==> src/rtl/picosoc_iomem_timer.sv <==
// Down-counting timer slave on the PicoSoC iomem bus with a prescaler, auto-reload or
// one-shot modes, and a level interrupt driven by the sticky STATUS flag.
module picosoc_iomem_timer #(
  parameter logic [31:0] BASE_ADDR = 32'h0300_0000,
  parameter int unsigned CNT_WIDTH = 32,
  parameter int unsigned PRE_WIDTH = 16
) (
  input  logic        clk,
  input  logic        resetn,
  input  logic        iomem_valid,
  output logic        iomem_ready,
  input  logic [3:0]  iomem_wstrb,
  input  logic [31:0] iomem_addr,
  input  logic [31:0] iomem_wdata,
  output logic [31:0] iomem_rdata,
  output logic        timer_irq
);

  localparam int unsigned BUS_W = 32;
  localparam logic [2:0] OFF_CTRL     = 3'd0;
  localparam logic [2:0] OFF_PRESCALE = 3'd1;
  localparam logic [2:0] OFF_COUNT    = 3'd2;
  localparam logic [2:0] OFF_RELOAD   = 3'd3;
  localparam logic [2:0] OFF_STATUS   = 3'd4;

  // Byte-lane merge of a write into an existing register value
  function automatic logic [BUS_W-1:0] merge_bytes(input logic [BUS_W-1:0] old_v,
                                                   input logic [BUS_W-1:0] new_v,
                                                   input logic [3:0]       strb);
    logic [BUS_W-1:0] r;
    r = old_v;
    for (int i = 0; i < 4; i++) begin
      if (strb[i]) r[8*i +: 8] = new_v[8*i +: 8];
    end
    return r;
  endfunction

  logic                 en, auto_reload, irq_en, flag;
  logic                 en_n, auto_reload_n, irq_en_n, flag_n;
  logic [PRE_WIDTH-1:0] prescale, pre_cnt, prescale_n, pre_cnt_n;
  logic [CNT_WIDTH-1:0] count, reload, count_n, reload_n;

  logic                 in_win, sel, wr, sel_rd;
  logic [2:0]           off;
  logic                 wr_ctrl, wr_prescale, wr_count, wr_reload, wr_status;
  logic                 tick, count_zero, hw_set, w1c;
  logic [2:0]           ctrl_w;
  logic [PRE_WIDTH-1:0] prescale_w;
  logic [CNT_WIDTH-1:0] count_w, reload_w;
  logic [BUS_W-1:0]     rd_val;
  logic                 unused_addr;

  // Window decode and handshake qualifiers; the !ready term makes each request 2 cycles
  assign in_win = (iomem_addr[31:5] == BASE_ADDR[31:5]);
  assign off    = iomem_addr[4:2];
  assign sel    = iomem_valid && in_win && !iomem_ready;
  assign wr     = sel && (iomem_wstrb != 4'b0000);
  assign sel_rd = sel && (iomem_wstrb == 4'b0000);
  assign unused_addr = ^iomem_addr[1:0];

  assign wr_ctrl     = wr && (off == OFF_CTRL);
  assign wr_prescale = wr && (off == OFF_PRESCALE);
  assign wr_count    = wr && (off == OFF_COUNT);
  assign wr_reload   = wr && (off == OFF_RELOAD);
  assign wr_status   = wr && (off == OFF_STATUS);

  assign ctrl_w     = 3'(merge_bytes(BUS_W'({irq_en, auto_reload, en}), iomem_wdata, iomem_wstrb));
  assign prescale_w = PRE_WIDTH'(merge_bytes(BUS_W'(prescale), iomem_wdata, iomem_wstrb));
  assign count_w    = CNT_WIDTH'(merge_bytes(BUS_W'(count), iomem_wdata, iomem_wstrb));
  assign reload_w   = CNT_WIDTH'(merge_bytes(BUS_W'(reload), iomem_wdata, iomem_wstrb));

  assign tick       = en && (pre_cnt == prescale);
  assign count_zero = (count == '0);
  assign hw_set     = tick && count_zero;
  assign w1c        = wr_status && iomem_wstrb[0] && iomem_wdata[0];

  // Next-state: software writes win over tick effects, except a hardware flag set beats W1C
  always_comb begin
    en_n          = en;
    auto_reload_n = auto_reload;
    irq_en_n      = irq_en;
    flag_n        = flag;
    prescale_n    = prescale;
    pre_cnt_n     = pre_cnt + PRE_WIDTH'(1);
    count_n       = count;
    reload_n      = reload;

    if (wr_prescale || !en || tick) pre_cnt_n = '0;
    if (wr_prescale) prescale_n = prescale_w;
    if (wr_reload)   reload_n   = reload_w;

    if (wr_ctrl) begin
      en_n          = ctrl_w[0];
      auto_reload_n = ctrl_w[1];
      irq_en_n      = ctrl_w[2];
    end else if (hw_set && !auto_reload) begin
      en_n = 1'b0;
    end

    if (wr_count) begin
      count_n = count_w;
    end else if (tick) begin
      if (!count_zero)      count_n = count - CNT_WIDTH'(1);
      else if (auto_reload) count_n = reload;
    end

    if (hw_set)   flag_n = 1'b1;
    else if (w1c) flag_n = 1'b0;
  end

  // Read mux; reserved offsets fall through to zero
  always_comb begin
    rd_val = '0;
    case (off)
      OFF_CTRL:     rd_val = BUS_W'({irq_en, auto_reload, en});
      OFF_PRESCALE: rd_val = BUS_W'(prescale);
      OFF_COUNT:    rd_val = BUS_W'(count);
      OFF_RELOAD:   rd_val = BUS_W'(reload);
      OFF_STATUS:   rd_val = BUS_W'(flag);
      default:      rd_val = '0;
    endcase
  end

  always_ff @(posedge clk or negedge resetn) begin
    if (!resetn) begin
      en          <= 1'b0;
      auto_reload <= 1'b0;
      irq_en      <= 1'b0;
      flag        <= 1'b0;
      prescale    <= '0;
      pre_cnt     <= '0;
      count       <= '0;
      reload      <= '0;
      iomem_ready <= 1'b0;
      iomem_rdata <= '0;
    end else begin
      en          <= en_n;
      auto_reload <= auto_reload_n;
      irq_en      <= irq_en_n;
      flag        <= flag_n;
      prescale    <= prescale_n;
      pre_cnt     <= pre_cnt_n;
      count       <= count_n;
      reload      <= reload_n;
      iomem_ready <= sel;
      iomem_rdata <= sel_rd ? rd_val : '0;
    end
  end

  // Both terms are flops, so the interrupt never follows bus activity combinationally
  assign timer_irq = flag && irq_en;

endmodule

==> config.mk <==
export PLATFORM = asap7
export DESIGN_NAME = picosoc_iomem_timer
export DESIGN_NICKNAME = d
export VERILOG_FILES = /design/src/rtl/picosoc_iomem_timer.sv
export SDC_FILE = /design/constraint.sdc
export NUM_CORES = 1
export LEC_CHECK = 0
export BUFFER_PORTS_ARGS = -buffer_cell BUFx2_ASAP7_75t_R
export CORE_MARGIN = 1
export CORE_UTILIZATION = 45
export CORNER = TC
export CTS_CLUSTER_DIAMETER = 30
export DETAILED_ROUTE_END_ITERATION = 16
export PLACE_DENSITY = 0.77
export RECOVER_POWER = 100
export SYNTH_ARGS = -nofsm -noshare
export SYNTH_HDL_FRONTEND = slang
export SYNTH_SLANG_ARGS = --single-unit
==> constraint.sdc <==
# times in ps, capacitances in fF
create_clock -name clk -period 410 [get_ports clk]
set_input_delay 41 -clock clk [delete_from_list [all_inputs] [get_ports clk]]
set_output_delay 41 -clock clk [all_outputs]
set_load 2 [all_outputs]
==> flow_metrics.py, run 1 <==
metrics = {
    "synth": {
        "yosysSeqAreaShare_pct": 44.0,
        "synth.area.top_cells": "DFFASRHQNx1 (44%), NAND2x1 (7.5%), OA21x2 (7.0%)",
        "synth_warnings": 1,
        "netlist.area_leader.share_pct": 44.0,
        "synth.largest_area_cell": "DFFASRHQNx1",
        "dominantRegCellSynth": "DFFASRHQNx1",
        "ys_ff_latch": 133,
        "async_flop_share_pct": 100,
        "yosysUniqueCellTypes": 40,
        "netlist_area_um2": 115,
        "syn_area_per_cell_um2": 0.144,
        "synthCells": 798,
    },
    "routing": {
        "finalWirelength_um": 2640,
        "antenna_left": 0,
        "wire_per_inst_um": 2.12,
        "drt_iter0_drc": 295,
        "dr_total_vias": 8977,
        "vias_per_cell": 7.23,
        "first_pass_iters": 4,
        "drc": 0,
    },
    "critical_path": {
        "worstPathMaxFanout": 11,
        "setup.worst_path.start_class": "flop",
        "timing.rr.start": "count[0]$_DFFE_PN0P_",
        "rrSetupSlack_ps": 21,
        "worstSetupPathType": "flop to flop",
        "reg2regPathDepth": 7,
        "critical_path.endpoint": "count[2]$_DFFE_PN0P_",
        "arrival_ps": 454,
        "reg2reg_to": "count[2]$_DFFE_PN0P_",
        "startpoint": "count[0]$_DFFE_PN0P_",
        "crit_required_ps": 475,
        "crit_path_end_kind": "flop",
    },
    "sta": {
        "fin_crit_ps": 389,
        "finalMaxSlewViolations": 57,
        "rsz0062_at_grt": "no",
        "hold_ws_ps": 4.26,
        "worstMarginPinSlew_ps": 366,
        "setup_tns_ps": 0,
        "fmax_mhz": 2570,
        "layout_setup_ws_ps": 21.3,
        "period_share_pct": 94.8,
        "hold_viol": 0,
        "skew_ps": 5.91,
        "setup-violations-final": 0,
        "relSlewSlack_pct": -14.3,
    },
    "power_and_ir_drop": {
        "total_power_uw": 733,
        "power.density_nw_per_um2": 5180,
        "p_leak_uw": 0.123,
        "irDropWorstVdd_uv": 2530,
    },
    "job": {
        "max_cap_viol_count": 0,
    },
    "cts": {
        "clk_pin_slew_worst_paths_ps": 14,
        "htree_num_levels": 4,
        "root_buffer": "BUFx4",
        "cts_tree": "built",
        "insertion_delay_ps": 85,
        "cts_buffer_depth": 2,
        "clock_sinks": 133,
        "cts_buffers": 17,
    },
    "final_layout": {
        "nNetsFinal": 1184,
        "layout_commonest_cell": "BUFx2",
        "stdcell_count": 1242,
        "area_delta_synth_final_pct": 23.4,
        "fillers": 1268,
        "antennaDiodeCount": 0,
        "layout-drive-gt1-share_pct": 38.9,
        "mostFrequentLayoutCells": "BUFx2 (183), DFFASRHQNx1 (133), TIEHIx1 (133)",
    },
    "placed_design": {
        "gp_congestion": 0.587,
        "hpwlAfterDp_um": 1890,
        "dp_slack_ps": 27.9,
        "port_buffers": 102,
        "place_inst": 1144,
    },
    "status": {
        "outcome": "finished, violations left",
        "violations": "slew limit",
    },
    "floorplan": {
        "pin_count": 105,
        "core_um2": 249,
        "start_util_pct": 46.0,
        "die_h_um": 18.0,
        "dieArea_um2": 323,
        "die_w_um": 18.0,
        "num_rows": 58,
    },
    "global_routing": {
        "grt_pass1_vias": 8221,
        "grt_overflow": 0,
        "grtUsageTotal_pct": 9.95,
        "grt_pass1_wl_um": 4130,
        "grt_max_degree": 71,
    },
    "min_path": {
        "hold_path.class": "input pin to flop",
    },
}
-- how the worst min path moves through the flow --
stage                     depth (start not counted)                 endpoint  slack, ps       startpoint
after floorplan                                   0  auto_reload$_DFFE_PN0P_         20           resetn
after global placement                            1     pre_cnt[2]$_DFF_PN0_         52           resetn
after detailed placement                          1     pre_cnt[2]$_DFF_PN0_         52           resetn
after CTS                                         3  prescale[4]$_DFFE_PN0P_       0.02   iomem_wdata[4]
after global routing                              4    count[29]$_DFFE_PN0P_        0.4  iomem_wdata[29]
final                                             4    count[29]$_DFFE_PN0P_          4  iomem_wdata[29]
-- sequential cells by signal, indices dropped and copies added, names as in the netlist --
register / count
iomem_rdata: 32
pre_cnt: 16
prescale: 16
flag: 1
reload: 32
auto_reload: 1
en: 1
count: 32
iomem_ready: 1
irq_en: 1
-- layer usage --
layer	vias up	wire, um	GRT usage, %
M4	76	298	2.29
M6	0	0	0
M3	652	1330	20.4
M5	0	84	2.78
M7	-	0	0
M1	3266	-	-
M2	4983	923	23.2
-- power breakdown --
part / total [uW] / internal (uW) / switching, uW
Sequential: 269 / 269 / 0.00000584
Clock: 403 / 247 / 156
Combinational: 61.0 / 24.5 / 36.5
-- through the flow --
| step | area [um2] | util, % |
|---|---|---|
| after detailed placement | 132 | 52.8 |
| after global placement | 132 | 52.8 |
| after global routing | 141 | 56.7 |
| after CTS | 141 | 56.5 |
| after floorplan | 120 | - |
| final | 141 | 56.7 |
-- worst max-delay path, cell delays in order (launching register included) --
cell	delay (ps)
DFFASRHQNx1	72
AND5x2	57
AND5x1	55
AND4x1	48
NAND2x1	30
AO31x2	42
OA211x2	49
NOR2x1	11
-- repair_timing --
action | in CTS | in global routing
hold buffers | 52 | 14
setup buffers | 0 | 0
gates resized for setup | 0 | 0
endpoints found under the hold margin | 85 | 25
-- logic make-up after synthesis --
kind of cell           after synthesis  synth area share [%]
AO/OA/AOI/OAI                      218                  21.8
XOR/XNOR                            37                  5.17
buffers and inverters              131                  6.41
flip-flops                         133                  44.0
other                                1                0.0381
AND/OR/NAND/NOR                    278                  22.6
-- cell type report --
type                            count  area (um2)  share of cell area, %
Clock buffer                       27        4.93                   3.48
Tie cell                          133        5.82                   4.11
Clock inverter                      5       0.394                  0.278
Timing Repair Buffer              212        16.1                   11.4
Multi-Input combinational cell    533        56.8                   40.2
Tap cell                          116        3.38                   2.39
Sequential cell                   133        50.4                   35.6
Inverter                           83        3.63                   2.57
-- cell usage after synthesis, types with 6 or more instances --
library cell,n
OR2x2,8
OA21x2,79
OR3x1,25
OAI21x1,12
NOR2x1,43
AO32x1,6
AND3x1,34
AOI21x1,8
DFFASRHQNx1,133
INVx1,83
AND2x2,13
OA22x2,21
NAND2x1,98
OR4x1,13
OA211x2,27
XOR2x2,23
AND5x1,14
AO21x1,37
OAI22x1,8
BUFx3,7
AND4x1,19
BUFx2,39
AO221x1,6
XNOR2x2,14
No activity file was read; power rests on OpenSTA's default activity.
==> run 2: changes to the inputs <==
- PLACE_DENSITY: 0.77 -> 0.66
==> run 2 against run 1 <==
- the flow now finishes without violations
- non-clock buffer count rose by 4
- count of clock-buffer cells in the layout fell by 4
- clock skew fell by 0.25 ps
- hold slack barely moved
- sequential power barely moved
==> flow_metrics.py, run 2 (synthesis gave the netlist of run 1 again) <==
metrics = {
    "power_and_ir_drop": {
        "power.density_nw_per_um2": 5090,
        "irDropWorstVdd_uv": 2970,
        "p_leak_uw": 0.123,
    },
    "placed_design": {
        "hpwlAfterDp_um": 1950,
        "gp_congestion": 0.576,
        "port_buffers": 102,
    },
    "sta": {
        "relSlewSlack_pct": 14.3,
        "setup_tns_ps": 0,
        "finalMaxSlewViolations": 0,
        "rsz0062_at_grt": "no",
        "fmax_mhz": 2530,
        "hold_viol": 0,
        "skew_ps": 5.66,
        "fin_crit_ps": 395,
        "worstMarginPinSlew_ps": 274,
        "period_share_pct": 96.3,
        "setup-violations-final": 0,
    },
    "critical_path": {
        "slowest_delay_ps": 74,
        "arrival_ps": 460,
        "crit_path_end_kind": "flop",
        "critPathSlowestCell": "DFFASRHQNx1",
        "crit_required_ps": 475,
        "path_cells": "AND5x2, AND5x1, AND4x1, NAND2x2, AO31x2, BUFx3, NOR2x1, AO21x1",
        "worstPathMaxFanout": 15,
        "setup.worst_path.start_class": "flop",
        "reg2regPathDepth": 8,
        "worstSetupPathType": "flop to flop",
    },
    "final_layout": {
        "layout_commonest_cell": "BUFx2",
        "final_util_pct": 56.8,
        "layout-drive-gt1-share_pct": 39.2,
        "nNetsFinal": 1188,
        "area_delta_synth_final_pct": 23.5,
        "mostFrequentLayoutCells": "BUFx2 (184), DFFASRHQNx1 (133), TIEHIx1 (133)",
        "antennaDiodeCount": 0,
        "reg.largest.list": "count x32, iomem_rdata x32, reload x32",
    },
    "cts": {
        "cts_setup_buffers": 0,
        "htree_num_levels": 4,
        "cts_buffers": 17,
        "cts_buffer_depth": 2,
        "root_buffer": "BUFx4",
        "insertion_delay_ps": 85,
        "clock_sinks": 133,
        "ctsResizeCount": 0,
        "clk_pin_slew_worst_paths_ps": 15,
        "cts_tree": "built",
    },
    "floorplan": {
        "start_util_pct": 46.0,
        "dieArea_um2": 323,
        "die_h_um": 18.0,
        "num_rows": 58,
        "core_um2": 249,
        "pin_count": 105,
        "die_w_um": 18.0,
    },
    "global_routing": {
        "grt_max_degree": 54,
        "grt_pass1_vias": 8074,
        "grt_overflow": 0,
        "grt_pass1_wl_um": 4150,
        "grtUsageTotal_pct": 10.1,
    },
    "min_path": {
        "hold_path.class": "input pin to flop",
        "whs_path_depth": 3,
    },
    "routing": {
        "drc": 0,
        "m3_length_um": 1310,
        "dr_total_vias": 8844,
        "wl_m2_um": 1020,
        "vias_per_cell": 7.10,
        "finalWirelength_um": 2680,
        "wire_per_inst_um": 2.15,
        "wl_m4_um": 298,
        "first_pass_iters": 4,
        "drt_iter0_drc": 222,
        "antenna_left": 0,
    },
    "status": {
        "outcome": "complete, no violations",
    },
    "job": {
        "max_cap_viol_count": 0,
    },
}
==> run 2: cell count changes in the layout (fill, tap and decap cells not counted), moves of 2 or more <==
cell / delta
INVx4: +4
BUFx3: +4
INVx6: +2
BUFx8: -2
==> run 2: timing repair <==
action,in CTS,in global routing
setup endpoints to repair,0,0
endpoints found under the hold margin,122,24
hold buffers,53,12
==> run 2: cell type report <==
cell class	instances	area [um2]
clock buffer	23	4.30
clock inverter	9	0.802
fill	1358	108
inverter	83	3.63
multi-input combinational	533	56.9
sequential	133	50.4
tap	116	3.38
tie	133	5.82
timing repair buffer	216	16.4
==> run 2: worst max-delay path: cells and delay by family (launching register included) <==
kind | cells | cell delay [ps]
AO/OA/AOI/OAI | 2 | 64
flip-flops | 1 | 74
buffers and inverters | 1 | 33
AND/OR/NAND/NOR | 5 | 200
==> run 2: path summary, 6_finish.rpt <==
kind                                            end  slack (ps)             startpoint
hold / removal               reload[15]$_DFFE_PN0P_           4        iomem_wdata[15]
min in group asynchronous  prescale[11]$_DFFE_PN0P_          32                 resetn
setup reg to reg              count[11]$_DFFE_PN0P_          15   count[0]$_DFFE_PN0P_
max in group asynchronous     count[27]$_DFFE_PN0P_         178                 resetn
setup / recovery              count[11]$_DFFE_PN0P_          15   count[0]$_DFFE_PN0P_
hold reg to reg               count[17]$_DFFE_PN0P_          69  count[17]$_DFFE_PN0P_
==> run 2: per-stage QoR <==
step           setup WS, ps  instance area [um2]  cells  hold WS [ps]  power (uW)
2_1_floorplan          18.7                  120    930          19.8         300
3_3_place_gp           25.5                  132   1149          68.5         325
3_5_place_dp           23.7                  132   1149          69.4         326
4_1_cts                19.8                  141   1234        0.0342         722
5_1_grt                7.07                  142   1246         0.723         740
6_report               15.0                  142   1246          4.27         721
==> run 2: power breakdown <==
group | switching (uW) | total, uW | internal (uW)
Sequential | 0.00000546 | 269 | 269
Combinational | 36.2 | 60.5 | 24.2
Clock | 167 | 392 | 224
Total | 204 | 721 | 517
==> run 2: per-layer routing <==
metal	global-route usage, %	part of all wire, %	vias up
M2	24.7	38	4904
M6	0	0	0
M7	0	0	-
M1	-	-	3274
M5	1.94	2.3	0
M4	3.04	11	84
M3	20.0	49	582
==> run 3: changes to the inputs <==
- CORE_UTILIZATION: 45 -> 56
- PLACE_DENSITY: 0.66 -> 0.79
- clock period: 410 -> 370 ps (I/O delays scaled with it)
==> run 3 against run 2 <==
- power rose by 10%
- clock power is 9.4% higher
- clock skew up 0.67 ps
- core utilization increased by 15 points
- first-iteration DRC count fell by 5.4%
- die area is 18% lower
- critical path depth down 1
- maximum frequency rose by 7.0%
- via count rose by 2.7%
- critical endpoint is now pre_cnt[15]$_DFF_PN0_
- cell area up 1.8%
==> flow_metrics.py, run 3 (synthesis gave the netlist of run 1 again) <==
metrics = {
    "critical_path": {
        "crit_path_end_kind": "flop",
        "worstSetupPathType": "flop to flop",
        "crit_required_ps": 435,
        "rrSetupSlack_ps": 0.9,
        "reg2regPathDepth": 7,
        "reg2reg_to": "pre_cnt[15]$_DFF_PN0_",
        "arrival_ps": 434,
        "startpoint": "pre_cnt[0]$_DFF_PN0_",
        "worstPathMaxFanout": 4,
        "timing.rr.start": "pre_cnt[0]$_DFF_PN0_",
        "setup.worst_path.start_class": "flop",
        "critical_path.endpoint": "pre_cnt[15]$_DFF_PN0_",
    },
    "global_routing": {
        "grt_pass1_wl_um": 4130,
        "grt_pass1_vias": 8325,
        "grt_max_degree": 67,
        "grtUsageTotal_pct": 12.1,
        "grt_overflow": 0,
    },
    "final_layout": {
        "reg.largest.list": "count x32, iomem_rdata x32, reload x32",
        "area_delta_synth_final_pct": 25.7,
        "layout_commonest_cell": "BUFx2",
        "mostFrequentLayoutCells": "BUFx2 (186), DFFASRHQNx1 (133), TIEHIx1 (133)",
        "layout-drive-gt1-share_pct": 41.0,
        "nNetsFinal": 1223,
        "antennaDiodeCount": 0,
        "fillers": 1042,
        "final_util_pct": 72.0,
    },
    "sta": {
        "period_share_pct": 99.7,
        "setup_tns_ps": 0,
        "hold_ws_ps": 5.93,
        "relSlewSlack_pct": 8.05,
        "skew_ps": 6.34,
        "worstMarginPinSlew_ps": 294,
        "hold_viol": 0,
        "finalMaxSlewViolations": 0,
        "fin_crit_ps": 369,
        "rsz0062_at_grt": "yes",
        "fmax_mhz": 2710,
        "setup-violations-final": 0,
    },
    "job": {
        "max_cap_viol_count": 0,
    },
    "cts": {
        "clk_pin_slew_worst_paths_ps": 17,
        "clock_sinks": 133,
        "root_buffer": "BUFx4",
        "htree_num_levels": 4,
        "cts_buffers": 17,
        "cts_tree": "built",
        "cts_buffer_depth": 2,
        "insertion_delay_ps": 85,
    },
    "placed_design": {
        "gp_congestion": 0.612,
        "hpwlAfterDp_um": 1900,
        "port_buffers": 102,
    },
    "floorplan": {
        "num_rows": 52,
        "dieArea_um2": 266,
        "die_w_um": 16.3,
        "core_um2": 200,
        "start_util_pct": 57.3,
        "die_h_um": 16.3,
        "pin_count": 105,
    },
    "power_and_ir_drop": {
        "irDropWorstVdd_uv": 3830,
        "p_seq_share_pct": 37.5,
        "power.density_nw_per_um2": 5520,
        "pwr-share-clk_pct": 53.9,
        "power.internal_uw": 584,
        "combPwrFrac_pct": 8.6,
        "power.switching_uw": 211,
        "switching_share_pct": 26.6,
        "p_leak_uw": 0.129,
    },
    "routing": {
        "antenna_left": 0,
        "first_pass_iters": 4,
        "vias_per_cell": 7.18,
        "drt_iter0_drc": 210,
        "finalWirelength_um": 2610,
        "dr_total_vias": 9086,
        "wire_per_inst_um": 2.06,
        "drc": 0,
    },
    "min_path": {
        "hold_path.class": "input pin to flop",
    },
    "status": {
        "outcome": "complete, no violations",
    },
}
==> run 3: metrics by stage <==
| stage | total power [uW] | instances | instance area, um2 | worst slack [ps] |
|---|---|---|---|---|
| after global placement | 361 | 1167 | 135 | 7.45 |
| after global routing | 813 | 1266 | 144 | -4.72 |
| after detailed placement | 361 | 1167 | 135 | 5.78 |
| after CTS | 794 | 1263 | 145 | 2.96 |
| final | 796 | 1266 | 144 | 0.930 |
| after floorplan | 332 | 930 | 120 | -10.6 |
==> run 3: worst min-delay path by stage <==
stage	start	cells after the start	to
3_5_place_dp	resetn	1	pre_cnt[3]$_DFF_PN0_
5_1_grt	iomem_wstrb[2]	3	count[22]$_DFFE_PN0P_
6_report	iomem_wstrb[2]	3	count[22]$_DFFE_PN0P_
2_1_floorplan	resetn	0	auto_reload$_DFFE_PN0P_
4_1_cts	iomem_wdata[15]	3	prescale[15]$_DFFE_PN0P_
3_3_place_gp	resetn	1	iomem_rdata[3]$_DFF_PN0_
==> run 3: power by group through the flow <==
stage | sequential (uW) | clock (uW) | combinational [uW]
after floorplan | 305 | 0 | 27.1
after global placement | 305 | 0 | 55.5
after detailed placement | 305 | 0 | 55.6
after CTS | 298 | 429 | 67.8
after global routing | 298 | 443 | 72.0
final | 298 | 429 | 68.4
==> run 3: metal layers <==
| layer | vias to the layer above | global-route usage (%) | wire (um) |
|---|---|---|---|
| M6 | 0 | 0 | 0 |
| M7 | - | 0 | 0 |
| M4 | 71 | 3.72 | 353 |
| M1 | 3341 | - | - |
| M3 | 723 | 24.4 | 1300 |
| M2 | 4951 | 28.6 | 896 |
| M5 | 0 | 2.34 | 64 |
==> run 3: timing repair <==
item | in CTS | in global routing
hold buffers | 67 | 2
gates resized for setup | 0 | 1
endpoints found under the hold margin | 120 | 3
endpoints found under the setup margin | 0 | 6
setup buffers | 0 | 1
==> run 3: cell type report <==
cell class              instances  area (um2)  share of cell area, %
clock inverters                 6       0.481                  0.334
flip-flops and latches        133        50.4                   35.0
inverters                      83        3.63                   2.52
well taps                     104        3.03                   2.10
clock buffers                  23        4.53                   3.14
repair buffers                251        19.3                   13.4
multi-input cells             533        56.9                   39.5
tie cells                     133        5.82                   4.03
==> run 3: critical path, cell delays in order (launching register included) <==
cell and delay, ps:
DFFASRHQNx1 70, OR5x1 55, OR5x1 54, OR3x1 37, OR3x1 41, OR3x1 38
XOR2x2 36, AND2x4 18
